[src/rtl/key_ctrl.sv]
// rtl/key_ctrl.sv - debounced pause/clear push-button controller for the 0-99 counter
module key_ctrl #(
  parameter int DEBOUNCE_CYCLES = 1000000,
  parameter int CLR_HOLD        = 50000000
) (
  input  logic clk_sys,
  input  logic clr,
  input  logic key_pause_n,
  input  logic key_clr_n,
  output logic pause,
  output logic clr_cnt,
  output logic key_busy
);

  localparam logic [1:0] S_IDLE         = 2'd0;
  localparam logic [1:0] S_PRESS_WAIT   = 2'd1;
  localparam logic [1:0] S_PRESSED      = 2'd2;
  localparam logic [1:0] S_RELEASE_WAIT = 2'd3;

  localparam int K_PAUSE = 0;
  localparam int K_CLR   = 1;

  localparam int DW = (DEBOUNCE_CYCLES > 1) ? $clog2(DEBOUNCE_CYCLES) : 1;
  localparam int SW = (CLR_HOLD > 1) ? $clog2(CLR_HOLD) : 1;
  localparam logic [DW-1:0] DB_LAST   = DW'(DEBOUNCE_CYCLES - 1);
  localparam logic [SW-1:0] HOLD_LAST = SW'(CLR_HOLD - 1);

  logic [1:0] sync_meta;
  logic [1:0] sync_q;
  logic       kp;
  logic       kc;
  logic [1:0] key;

  logic [1:0][1:0]    state;
  logic [1:0][1:0]    state_nxt;
  logic [1:0][DW-1:0] cnt;
  logic [1:0][DW-1:0] cnt_nxt;
  logic [1:0]         accept;
  logic [SW-1:0]      stretch;

  // Synchronizers reset to the released (high) level so a held key is re-debounced
  always_ff @(posedge clk_sys or posedge clr) begin
    if (clr) begin
      sync_meta <= 2'b11;
      sync_q    <= 2'b11;
    end else begin
      sync_meta <= {key_clr_n, key_pause_n};
      sync_q    <= sync_meta;
    end
  end

  assign kp  = sync_q[K_PAUSE];
  assign kc  = sync_q[K_CLR];
  assign key = {kc, kp};

  always_comb begin
    state_nxt = state;
    cnt_nxt   = '0;
    accept    = '0;
    for (int i = 0; i < 2; i++) begin
      case (state[i])
        S_IDLE: begin
          if (!key[i]) state_nxt[i] = S_PRESS_WAIT;
        end
        S_PRESS_WAIT: begin
          if (key[i]) begin
            state_nxt[i] = S_IDLE;
          end else if (cnt[i] == DB_LAST) begin
            state_nxt[i] = S_PRESSED;
            accept[i]    = 1'b1;
          end else begin
            cnt_nxt[i] = cnt[i] + 1'b1;
          end
        end
        S_PRESSED: begin
          if (key[i]) state_nxt[i] = S_RELEASE_WAIT;
        end
        default: begin
          if (!key[i]) begin
            state_nxt[i] = S_PRESSED;
          end else if (cnt[i] == DB_LAST) begin
            state_nxt[i] = S_IDLE;
          end else begin
            cnt_nxt[i] = cnt[i] + 1'b1;
          end
        end
      endcase
    end
  end

  always_ff @(posedge clk_sys or posedge clr) begin
    if (clr) begin
      state <= '0;
      cnt   <= '0;
    end else begin
      state <= state_nxt;
      cnt   <= cnt_nxt;
    end
  end

  // clr_cnt is held until the stretch saturates and the key is no longer held down
  always_ff @(posedge clk_sys or posedge clr) begin
    if (clr) begin
      pause   <= 1'b0;
      clr_cnt <= 1'b0;
      stretch <= '0;
    end else begin
      if (accept[K_PAUSE]) pause <= ~pause;
      if (accept[K_CLR]) begin
        clr_cnt <= 1'b1;
        stretch <= '0;
      end else if (clr_cnt) begin
        if (stretch != HOLD_LAST) begin
          stretch <= stretch + 1'b1;
        end else if (state[K_CLR] == S_IDLE || state[K_CLR] == S_RELEASE_WAIT) begin
          clr_cnt <= 1'b0;
        end
      end
    end
  end

  assign key_busy = (state[K_PAUSE] != S_IDLE) || (state[K_CLR] != S_IDLE);

endmodule

[config.mk]
export PLATFORM = ihp-sg13g2
export DESIGN_NAME = key_ctrl
export DESIGN_NICKNAME = d
export VERILOG_FILES = /design/src/rtl/key_ctrl.sv
export SDC_FILE = /design/constraint.sdc
export NUM_CORES = 1
export LEC_CHECK = 0
export ABC_AREA = 1
export ABC_CLOCK_PERIOD_IN_PS = 4250
export BUFFER_PORTS_ARGS = -buffer_cell sg13g2_buf_2
export CAP_MARGIN = 5
export CELL_PAD_IN_SITES_DETAIL_PLACEMENT = 2
export CELL_PAD_IN_SITES_GLOBAL_PLACEMENT = 2
export CORE_ASPECT_RATIO = 0.6
export CORE_MARGIN = 30
export CORE_UTILIZATION = 44
export DETAILED_ROUTE_END_ITERATION = 16
export PLACE_DENSITY = 0.95
export RECOVER_POWER = 100
export SETUP_SLACK_MARGIN = 0.02
export SKIP_LAST_GASP = 1
export SLEW_MARGIN = 30
export SYNTH_ARGS = -nofsm -noshare
export SYNTH_HDL_FRONTEND = slang
export SYNTH_SLANG_ARGS = --single-unit
[constraint.sdc]
create_clock -name clk_sys -period 4.25 [get_ports clk_sys]
set_input_delay 0.425 -clock clk_sys [delete_from_list [all_inputs] [get_ports clk_sys]]
set_output_delay 0.425 -clock clk_sys [all_outputs]
set_load 0.01 [all_outputs]
# ---- After elaboration in Yosys (flattened, before gate mapping)
# Cells that the tools add are included.
dict set report word_totals {
  elab_cells 77
  in_bits 4
  ff_bits 76
}
dict set report op_classes {
  n_addsub 3
  n_reduce_logical 13
  mux 35
  n_eq_ne 16
  n_bitwise 1
}
# cell n
set ops {}
lappend ops {{$mux W20} 6}
lappend ops {{$pmux W20 S2} 2}
lappend ops {{$mux W26} 3}
lappend ops {{$add A20 B1 Y20 const B} 2}
lappend ops {{$eq A20 B20 Y1 const B} 2}
lappend ops {{$add A26 B1 Y26 const B} 1}
lappend ops {{$ne A26 B26 Y1 const B} 1}
lappend ops {{$mux W2} 12}
lappend ops {{$pmux W2 S3} 2}
lappend ops {{$mux W1} 10}
lappend ops {{$ne A2 B2 Y1 const B} 4}
lappend ops {{$ne A4 B1 Y1 const B} 2}
lappend ops {{$reduce_and A4 Y1} 2}
lappend ops {{$reduce_bool A2 Y1} 4}
lappend ops {{$eq A2 B2 Y1 const B} 3}
lappend ops {{$ne A3 B3 Y1 const B} 2}
lappend ops {{$eq A2 B1 Y1 const B} 2}
lappend ops {{$logic_not A2 Y1} 2}
lappend ops {{$reduce_or A2 Y1} 2}
lappend ops {{$logic_or A1 B1 Y1} 2}
lappend ops {{$reduce_and A2 Y1} 1}
lappend ops {{$not A1 Y1} 1}

# ---- Depth between registers and ports, before layout
# Gate-level depths: netlist of the first run.
dict set report depth {
  depth_word 6
  mapped_depth 15
}

# ---- Worst setup path before layout of the first run
# Ideal clock, no wire load.
dict set report synth_path {
  kind {reg-to-reg}
  startpoint {reg cnt[20] (netlist bit)}
  endpoint {reg cnt[39] (netlist bit)}
  synth_period_minus_slack_ns 1.555
  required_ns 4.131
  t_arrival_ns 1.436
  stages_incl_launch_ff 12
  setup_slack_ns 2.695
  cell_sequence {dfrbpq_1 -> nand2_2 -> nor3_2 -> nand4_1 -> nor3_2 -> nand3_1 -> nor3_2 -> nand3_1 -> nor3_2 -> nand2_2 -> nand2_2 -> nor2b_2}
}
# element line
set synth_lines {}
lappend synth_lines {{start: declaration} 36} ;# logic [1:0][DW-1:0] cnt;
lappend synth_lines {{start signal: assignment} 97} ;# cnt <= cnt_nxt;

# ---- Final worst setup path of the first run
dict set report layout_path {
  startpoint {reg cnt[20] (netlist bit)}
  endpoint {reg stretch[24]}
}
dict set report layout_via {
  elab_chain_cells 6
  word_cells_on_any_way 8
  cone_classes {1 x eq/ne; 4 x mux; 3 x reduce/logical}
}
# element line
set layout_lines {}
lappend layout_lines {{$eq A20 B20 Y1 *} 68} ;# end else if (cnt[i] == DB_LAST) begin
lappend layout_lines {{$mux W1 *} 68}
lappend layout_lines {{$mux W1 *} 66} ;# if (key[i]) begin
lappend layout_lines {{$mux W1 *} 61} ;# case (state[i])
lappend layout_lines {{$reduce_bool A2 Y1 (no line)} --}
lappend layout_lines {{$reduce_and A2 Y1 (no line)} --}
lappend layout_lines {{end signal: assignment} 114} ;# stretch <= stretch + 1'b1;
lappend layout_lines {{end: declaration} 39} ;# logic [SW-1:0] stretch;
# Mark *: on every way between the ends. The rest lies on a longest branch, timed or not.
# A chain may end at the register's enable or synchronous reset.

==> results of run 1 <==
==> through the flow <==
stage	setup slack (ps)	hold WS [ps]	utilization (%)	power (mW)
detailed placement	2270	186	47.0	1.00
global placement	2430	185	47.0	1.00
finish	1650	201	51.6	1.80
floorplan	2300	184	-	0.995
global route	1380	187	51.6	1.84
CTS	2210	199	52.4	1.81
==> sequential cells by signal, indices dropped and copies added, names as in the netlist <==
register / cells
clr_cnt: 1
cnt: 40
key: 2
pause: 1
state: 4
stretch: 26
sync_meta: 2
==> where the power goes <==
part           internal, mW  switching (mW)
clock network         0.566           0.242
registers             0.970         0.00195
logic               0.00437          0.0169
total                  1.54           0.261
==> layout by cell type, fill, tap and decap left out <==
master	instances
and3_1	3
xor2_1	3
nor2b_2	1
o21ai_1	15
nand2b_1	2
nand3b_1	1
nor2_1	80
buf_8	1
a21o_1	1
nor2b_1	8
nor4_1	7
buf_16	16
xnor2_1	3
a21oi_1	12
nand2b_2	1
nor3_1	59
dfrbpq_1	76
inv_1	79
nand3_1	16
a221oi_1	1
and2_1	4
buf_1	19
nand2_2	2
buf_2	1
nand4_1	11
nand2_1	35
==> cells by family after synthesis <==
group                  count (synthesis)  synth area share (%)
AO/OA/AOI/OAI                         29                  4.15
XOR/XNOR                               6                  1.33
buffers and inverters                 78                  6.58
flip-flops                            76                  56.7
AND/OR/NAND/NOR                      230                  31.2
==> routing by layer <==
layer	global-route usage, %	vias to the layer above
Metal1	-	1488
Metal2	13.9	1406
Metal3	8.68	17
Metal4	0.0909	0
Metal5	0	-
==> area by class of cell <==
class / count / area, um^2 / share of cell area, %
Clock buffer: 17 / 749 / 10.2
Sequential cell: 76 / 3720 / 50.7
Clock inverter: 4 / 21.8 / 0.296
Timing Repair Buffer: 20 / 147 / 2.00
Multi-Input combinational cell: 265 / 2300 / 31.3
Inverter: 75 / 408 / 5.56
==> worst max path at each step <==
stage	from	end	slack [ps]	cells past startpoint
global route	cnt[0]$_DFF_PP0_	cnt[19]$_DFF_PP0_	1380	11
CTS	cnt[0]$_DFF_PP0_	cnt[17]$_DFF_PP0_	2210	11
finish	cnt[20]$_DFF_PP0_	stretch[24]$_DFFE_PP0P_	1650	13
floorplan	clr	clr_cnt$_DFF_PP0_	2300	1
detailed placement	cnt[20]$_DFF_PP0_	stretch[18]$_DFFE_PP0P_	2270	13
global placement	cnt[20]$_DFF_PP0_	stretch[18]$_DFFE_PP0P_	2430	13
==> Yosys cell counts <==
cell,instances
nand2_1,31
nand2b_2,1
nor3_2,9
and3_1,3
nand4_1,11
inv_1,74
o21ai_1,15
nand3b_1,1
xor2_1,3
a21oi_1,12
nor2_2,3
dfrbpq_1,76
a21o_1,1
nor3_1,50
nor2b_2,3
nor4_1,6
nor2b_1,6
nor4_2,1
inv_2,1
and2_1,4
nand2b_1,2
a221oi_1,1
nor2_1,77
nand3_1,16
xnor2_1,3
buf_1,3
nand2_2,6
==> worst max-delay path, delay by kind of cell (launching register included) <==
kind | cells | cell delay (ps)
DFF | 1 | 190
AOI/OAI and AO/OA | 1 | 120
and+or+nand+nor | 11 | 2100
buffers and inverters | 1 | 70
==> reports/metrics.csv, run 1 <==
metric,value,unit
share of cells above drive strength 1,4.81,%
Metal4 WL,114,um
fill count,890,
CTS sink count,76,
Crit path largest cell delay,330,ps
total track usage,5.52,%
setup TNS,0,ps
placer congestion estimate,0.475,
routed via count,2911,
f_max,384,MHz
most used cell along the critical path,nand2_1,
Overflow after GRT,0,
largest net degree at the start of global routing,17,
"Design Area, Final",7350,um^2
leakage power,459,nW
first-pass GRT wire length,21.3,mm
Via density,6.37,
Crit Path Class,flip-flop to flip-flop,
worst-path maximum fanout,7,
final non-filler cell total,457,
First-pass DRT Iterations,4,
fin nets,459,
Tcrit/Tclk final,61.2,%
Tapcells,0,
Critical Path Sink Type,flip-flop,
Hold Path End,key[0]$_DFF_PP1_,
count of final setup violators,0,
DR WL Metal3,5.84,mm
R2R cell count,13,
register-to-register path setup slack,1650,ps
status,finished with violations,
beginning of the worst hold path,sync_meta[0]$_DFF_PP1_,
Slew HR,80.9,%
Unique masters post-synth,27,
RSZ-0062 raised after global routing,false,
die area,33600,um^2
reg2reg end,stretch[24]$_DFFE_PP0P_,
Fin Clk Skew,16.1,ps
CTS tree,done,
"Seq/Total Area, Yosys",56.7,%
total routed wirelength,13.3,mm
Skew-Pair Late Insertion Delay,310,ps
top-area cell type share of the netlist area,56.7,%
Routed WL per cell,29.2,um
"area leader, netlist",dfrbpq_1,
Root Buffer,buf_8,
"flops & latches, synth",76,
CP max-delay cell,nor3_1,
Area Growth Syn to Fin,12.0,%
Syn Std Cell Area,6560,um^2
Die Y,155,um
worst path arrival time,2800,ps
post-layout minimum cycle time,2600,ps
I/O Pins,7,
worst r2r src,cnt[20]$_DFF_PP0_,
Fin. Hold Viols,0,
core area,14200,um^2
Post-DRT Antenna Nets,0,
"top cells by area, synth","dfrbpq_1 (57%), nor2_1 (8.5%), nor3_1 (6.9%)",
Post-CTS Hold Buffers,0,
max cap viols,0,
detailed-route DRC error count,0,
antenna violations before repair,0,
max-fanout violation count,1,
worst-margin pin slew,478,ps
PwrDens,245,nW/um^2
Pins Over Slew Limit,0,
uppermost layer routed,Metal4,
Clock Pin Slew Worst Setup and Hold Paths,30,ps
initial drt markers,141,
Die Wd,218,um
Initial Utilization,46.1,%
CTS H-tree lvls,4,
WL Metal2,7.39,mm
hold path depth,0,
Syn Area/Cell,15.7,um^2
setup bufs post-CTS,0,
Peak VDD IR,2200,uV
Port Buffers,6,
placed insts,436,
Hold Path Class,flip-flop to flip-flop,
Clock Path Buffers,2,
cts repair resizes,0,
Mapped Nets,423,
TritonCTS buffer count,17,
Synth Instances,419,
vias in the first global route,3260,
dpl hpwl,9.52,mm
YS warnings,1,
antenna diode count,0,
CP Cell Sequence,nand2_1 -> nor3_1 -> nand2_1 -> inv_1 -> nand2_1 -> nor4_1 -> nand2_1 -> nor3_1 -> nor2_1 -> nor2b_1 -> nand2_1 -> o21ai_1 -> and2_1,
Setup crit start kind,flip-flop,
Row Count,24,
failing checks,fanout limit,
placed instance area,6700,um^2
CP Data Required Time,4440,ps
Note: power is estimated with default switching activity, not from simulation.
==> run 2: changes to the inputs <==
--- a/config.mk
+++ b/config.mk
@@ -5,17 +5,17 @@
 export SDC_FILE = /design/constraint.sdc
 export NUM_CORES = 1
 export LEC_CHECK = 0
-export ABC_AREA = 1
-export ABC_CLOCK_PERIOD_IN_PS = 4250
+export ABC_AREA = 0
+export ABC_CLOCK_PERIOD_IN_PS = 2400
 export BUFFER_PORTS_ARGS = -buffer_cell sg13g2_buf_2
 export CAP_MARGIN = 5
 export CELL_PAD_IN_SITES_DETAIL_PLACEMENT = 2
 export CELL_PAD_IN_SITES_GLOBAL_PLACEMENT = 2
 export CORE_ASPECT_RATIO = 0.6
 export CORE_MARGIN = 30
-export CORE_UTILIZATION = 44
+export CORE_UTILIZATION = 43
 export DETAILED_ROUTE_END_ITERATION = 16
-export PLACE_DENSITY = 0.95
+export PLACE_DENSITY = 0.91
 export RECOVER_POWER = 100
 export SETUP_SLACK_MARGIN = 0.02
 export SKIP_LAST_GASP = 1
==> constraint.sdc (replaced) <==
create_clock -name clk_sys -period 2.4 [get_ports clk_sys]
set_input_delay 0.24 -clock clk_sys [delete_from_list [all_inputs] [get_ports clk_sys]]
set_output_delay 0.24 -clock clk_sys [all_outputs]
set_load 0.01 [all_outputs]
==> reports/metrics.csv, run 2 <==
metric,value,unit,change
Syn Std Cell Area,6770,um^2,was 6560 um^2
setup TNS,0,ps,unchanged
Post-CTS Hold Buffers,0,,unchanged
total track usage,5.04,%,was 5.52%
Post-DRT Antenna Nets,0,,unchanged
Tcrit/Tclk final,74.6,%,was 61.2%
Fin. Hold Viols,0,,unchanged
Overall Power,3.19,mW,was 1.80 mW
die area,34900,um^2,"was 33,600 um^2"
Critical Path Sink Type,flip-flop,,unchanged
Skew-Pair Late Insertion Delay,290,ps,was 310 ps
First-pass DRT Iterations,4,,unchanged
placed insts,384,,was 436
final non-filler cell total,405,,was 457
largest net degree at the start of global routing,17,,unchanged
total routed wirelength,12.5,mm,was 13.3 mm
Largest register FFs,40,,unchanged
YS warnings,1,,unchanged
Die Wd,222,um,was 218 um
Slew HR,68.8,%,was 80.9%
CTS sink count,76,,unchanged
Root Buffer,buf_8,,unchanged
Seq pwr share,54.1,%,was 53.9%
WL Metal2,6.96,mm,was 7.39 mm
Pins Over Slew Limit,0,,unchanged
worst-path maximum fanout,8,,was 7
Fin Clk Skew,4.80,ps,was 16.1 ps
Setup crit start kind,flip-flop,,unchanged
top-area cell type share of the netlist area,55.0,%,was 56.7%
placer congestion estimate,0.458,,was 0.475
setup bufs post-CTS,0,,unchanged
Synth Instances,371,,was 419
RSZ-0062 raised after global routing,false,,unchanged
Crit Path Class,flip-flop to flip-flop,,unchanged
"commonest non-fill, non-tap cell in the layout",dfrbpq_1,,was nor2_1
"area leader, netlist",dfrbpq_1,,unchanged
CP Cell Sequence,nand4_1 -> nor4_1 -> and4_1 -> buf_1 -> buf_1 -> nor2b_1 -> mux2_1,,was nand2_1 -> nor3_1 -> nand2_1 -> inv_1 -> nand2_1 -> nor4_1 -> nand2_1 -> nor3_1 -> nor2_1 -> nor2b_1 -> nand2_1 -> o21ai_1 -> and2_1
CTS H-tree lvls,4,,unchanged
Place WS,736,ps,was 2270 ps
TritonCTS buffer count,17,,unchanged
fin nets,407,,was 459
Row Count,25,,was 24
Mapped Nets,375,,was 423
max-fanout violation count,1,,unchanged
share of cells above drive strength 1,5.43,%,was 4.81%
"delay-heaviest family, CP",simple AND/OR/NAND/NOR gates,,unchanged
Metal4 WL,52,um,was 114 um
most used cell along the critical path,buf_1,,was nand2_1
leading register cell type out of synthesis,dfrbpq_1,,unchanged
"flops & latches, synth",76,,unchanged
Final WS setup,610,ps,was 1650 ps
most frequent cells in the layout,"dfrbpq_1 (76), nor2_1 (72), xor2_1 (34)",,"was nor2_1 (80), inv_1 (79), dfrbpq_1 (76)"
Regs by FF count,"cnt: 40 flops, stretch: 26 flops, state: 4 flops",,unchanged
detailed-route DRC error count,0,,unchanged
status,finished with violations,,unchanged
commonest cells in the netlist,"dfrbpq_1 (76), nor2_1 (72), xor2_1 (34)",,"was nor2_1 (77), dfrbpq_1 (76), inv_1 (74)"
Hold Path Class,primary input to flip-flop,,was flip-flop to flip-flop
NetSw,457,uW,was 261 uW
Routed WL per cell,30.9,um,was 29.2 um
antenna diode count,0,,unchanged
Unique masters post-synth,28,,was 27
PwrDens,421,nW/um^2,was 245 nW/um^2
final hold slack,53.9,ps,was 201 ps
Initial Utilization,44.4,%,was 46.1%
Clock Path Buffers,2,,unchanged
post-layout minimum cycle time,1790,ps,was 2600 ps
"Seq/Total Area, Yosys",55.0,%,was 56.7%
combinational fraction of design power,1.2,%,about the same
core area,15200,um^2,"was 14,200 um^2"
Via density,6.74,,was 6.37
register-to-register path setup slack,610,ps,was 1650 ps
Tapcells,0,,unchanged
routed via count,2731,,"was 2,911"
CTS tree,done,,unchanged
max cap viols,0,,unchanged
Buf/Inv on CP,2,,was 1
hold path depth,2,,was 0
Peak VDD IR,13500,uV,was 2200 uV
DR WL Metal3,5.50,mm,was 5.84 mm
leakage power,509,nW,was 459 nW
worst-margin pin slew,783,ps,was 478 ps
"Core Util, Final",49.7,%,was 51.6%
Area Growth Syn to Fin,11.9,%,was 12.0%
"count leader, synth",dfrbpq_1,,was nor2_1
antenna violations before repair,0,,unchanged
Port Buffers,6,,unchanged
count of final setup violators,0,,unchanged
vias in the first global route,3047,,"was 3,260"
placed instance area,6840,um^2,was 6700 um^2
"top cells by area, synth","dfrbpq_1 (55%), nor2_1 (7.7%), xor2_1 (7.3%)",,"was dfrbpq_1 (57%), nor2_1 (8.5%), nor3_1 (6.9%)"
CP Data Required Time,2570,ps,was 4440 ps
Syn Area/Cell,18.2,um^2,was 15.7 um^2
failing checks,fanout limit,,unchanged
CP max-delay cell,and4_1,,was nor3_1
Clock Pin Slew Worst Setup and Hold Paths,30,ps,about the same
first-pass GRT wire length,20.0,mm,was 21.3 mm
Hold Path End,sync_meta[0]$_DFF_PP1_,,was key[0]$_DFF_PP1_
worst r2r src,cnt[20]$_DFF_PP0_,,unchanged
"Design Area, Final",7570,um^2,was 7350 um^2
Crit path largest cell delay,330,ps,about the same
dpl hpwl,8.82,mm,was 9.52 mm
Switching Fraction,14.3,%,was 14.5%
Clock Power Share,44.7,%,was 44.9%
worst path arrival time,1970,ps,was 2800 ps
Overflow after GRT,0,,unchanged
beginning of the worst hold path,key_pause_n,,was sync_meta[0]$_DFF_PP1_
cts repair resizes,0,,unchanged
Die Y,157,um,was 155 um
reg2reg end,stretch[2]$_DFFE_PP0P_,,was stretch[24]$_DFFE_PP0P_
I/O Pins,7,,unchanged
f_max,559,MHz,was 384 MHz
register bank with the most flops,cnt,,unchanged
R2R cell count,7,,was 13
initial drt markers,126,,was 141
internal power,2.73,mW,was 1.54 mW
## run 2: per-layer routing
metal | GRT usage, % | vias to the layer above | part of all wire [%]
Metal5 | 0 | - | 0
Metal4 | 0 | 0 | 0.42
Metal3 | 8.36 | 15 | 44
Metal2 | 12.2 | 1334 | 56
Metal1 | - | 1382 | -
## run 2: worst reg2reg max path, stage by stage, from the launching register on
cell and delay [ps]:
dfrbpq_1 230, nand4_1 260, nor4_1 280, and4_1 330
buf_1 200, buf_1 190, nor2b_1 70, mux2_1 120
## run 2: how the worst max path moves through the flow
stage / depth (start not counted) / endpoint / start
final: 7 / stretch[2]$_DFFE_PP0P_ / cnt[20]$_DFF_PP0_
after global routing: 7 / stretch[2]$_DFFE_PP0P_ / cnt[20]$_DFF_PP0_
after CTS: 7 / stretch[2]$_DFFE_PP0P_ / cnt[20]$_DFF_PP0_
after detailed placement: 7 / stretch[2]$_DFFE_PP0P_ / cnt[20]$_DFF_PP0_
after global placement: 7 / stretch[0]$_DFFE_PP0P_ / cnt[20]$_DFF_PP0_
after floorplan: 1 / clr_cnt$_DFF_PP0_ / clr
## run 2: power by group through the flow
stage                     clock, mW  sequential, mW  combinational, mW
after floorplan                   0            1.74             0.0232
after global placement            0            1.74             0.0363
after detailed placement          0            1.74             0.0381
after CTS                      1.44            1.72             0.0388
after global routing           1.49            1.72             0.0423
final                          1.42            1.72             0.0381
## run 2: cell families (layout without fill, tap and decap cells)
| kind of cell | count (synthesis) | after routing | synth area share, % |
|---|---|---|---|
| AOI/OAI and AO/OA | 7 | 7 | 0.992 |
| xor gates and xnor gates | 59 | 59 | 12.7 |
| buffers and inverters | 22 | 56 | 2.57 |
| DFF | 76 | 76 | 55.0 |
| muxes | 5 | 5 | 1.34 |
| and+or+nand+nor | 202 | 202 | 27.4 |
## run 2: cell type report
| type | count | area [um^2] |
|---|---|---|
| Fill cell | 937 | 7670 |
| Clock inverter | 4 | 21.8 |
| Sequential cell | 76 | 3720 |
| Clock buffer | 17 | 749 |
| Timing Repair Buffer | 25 | 187 |
| Multi-Input combinational cell | 273 | 2840 |
| Inverter | 10 | 54.4 |
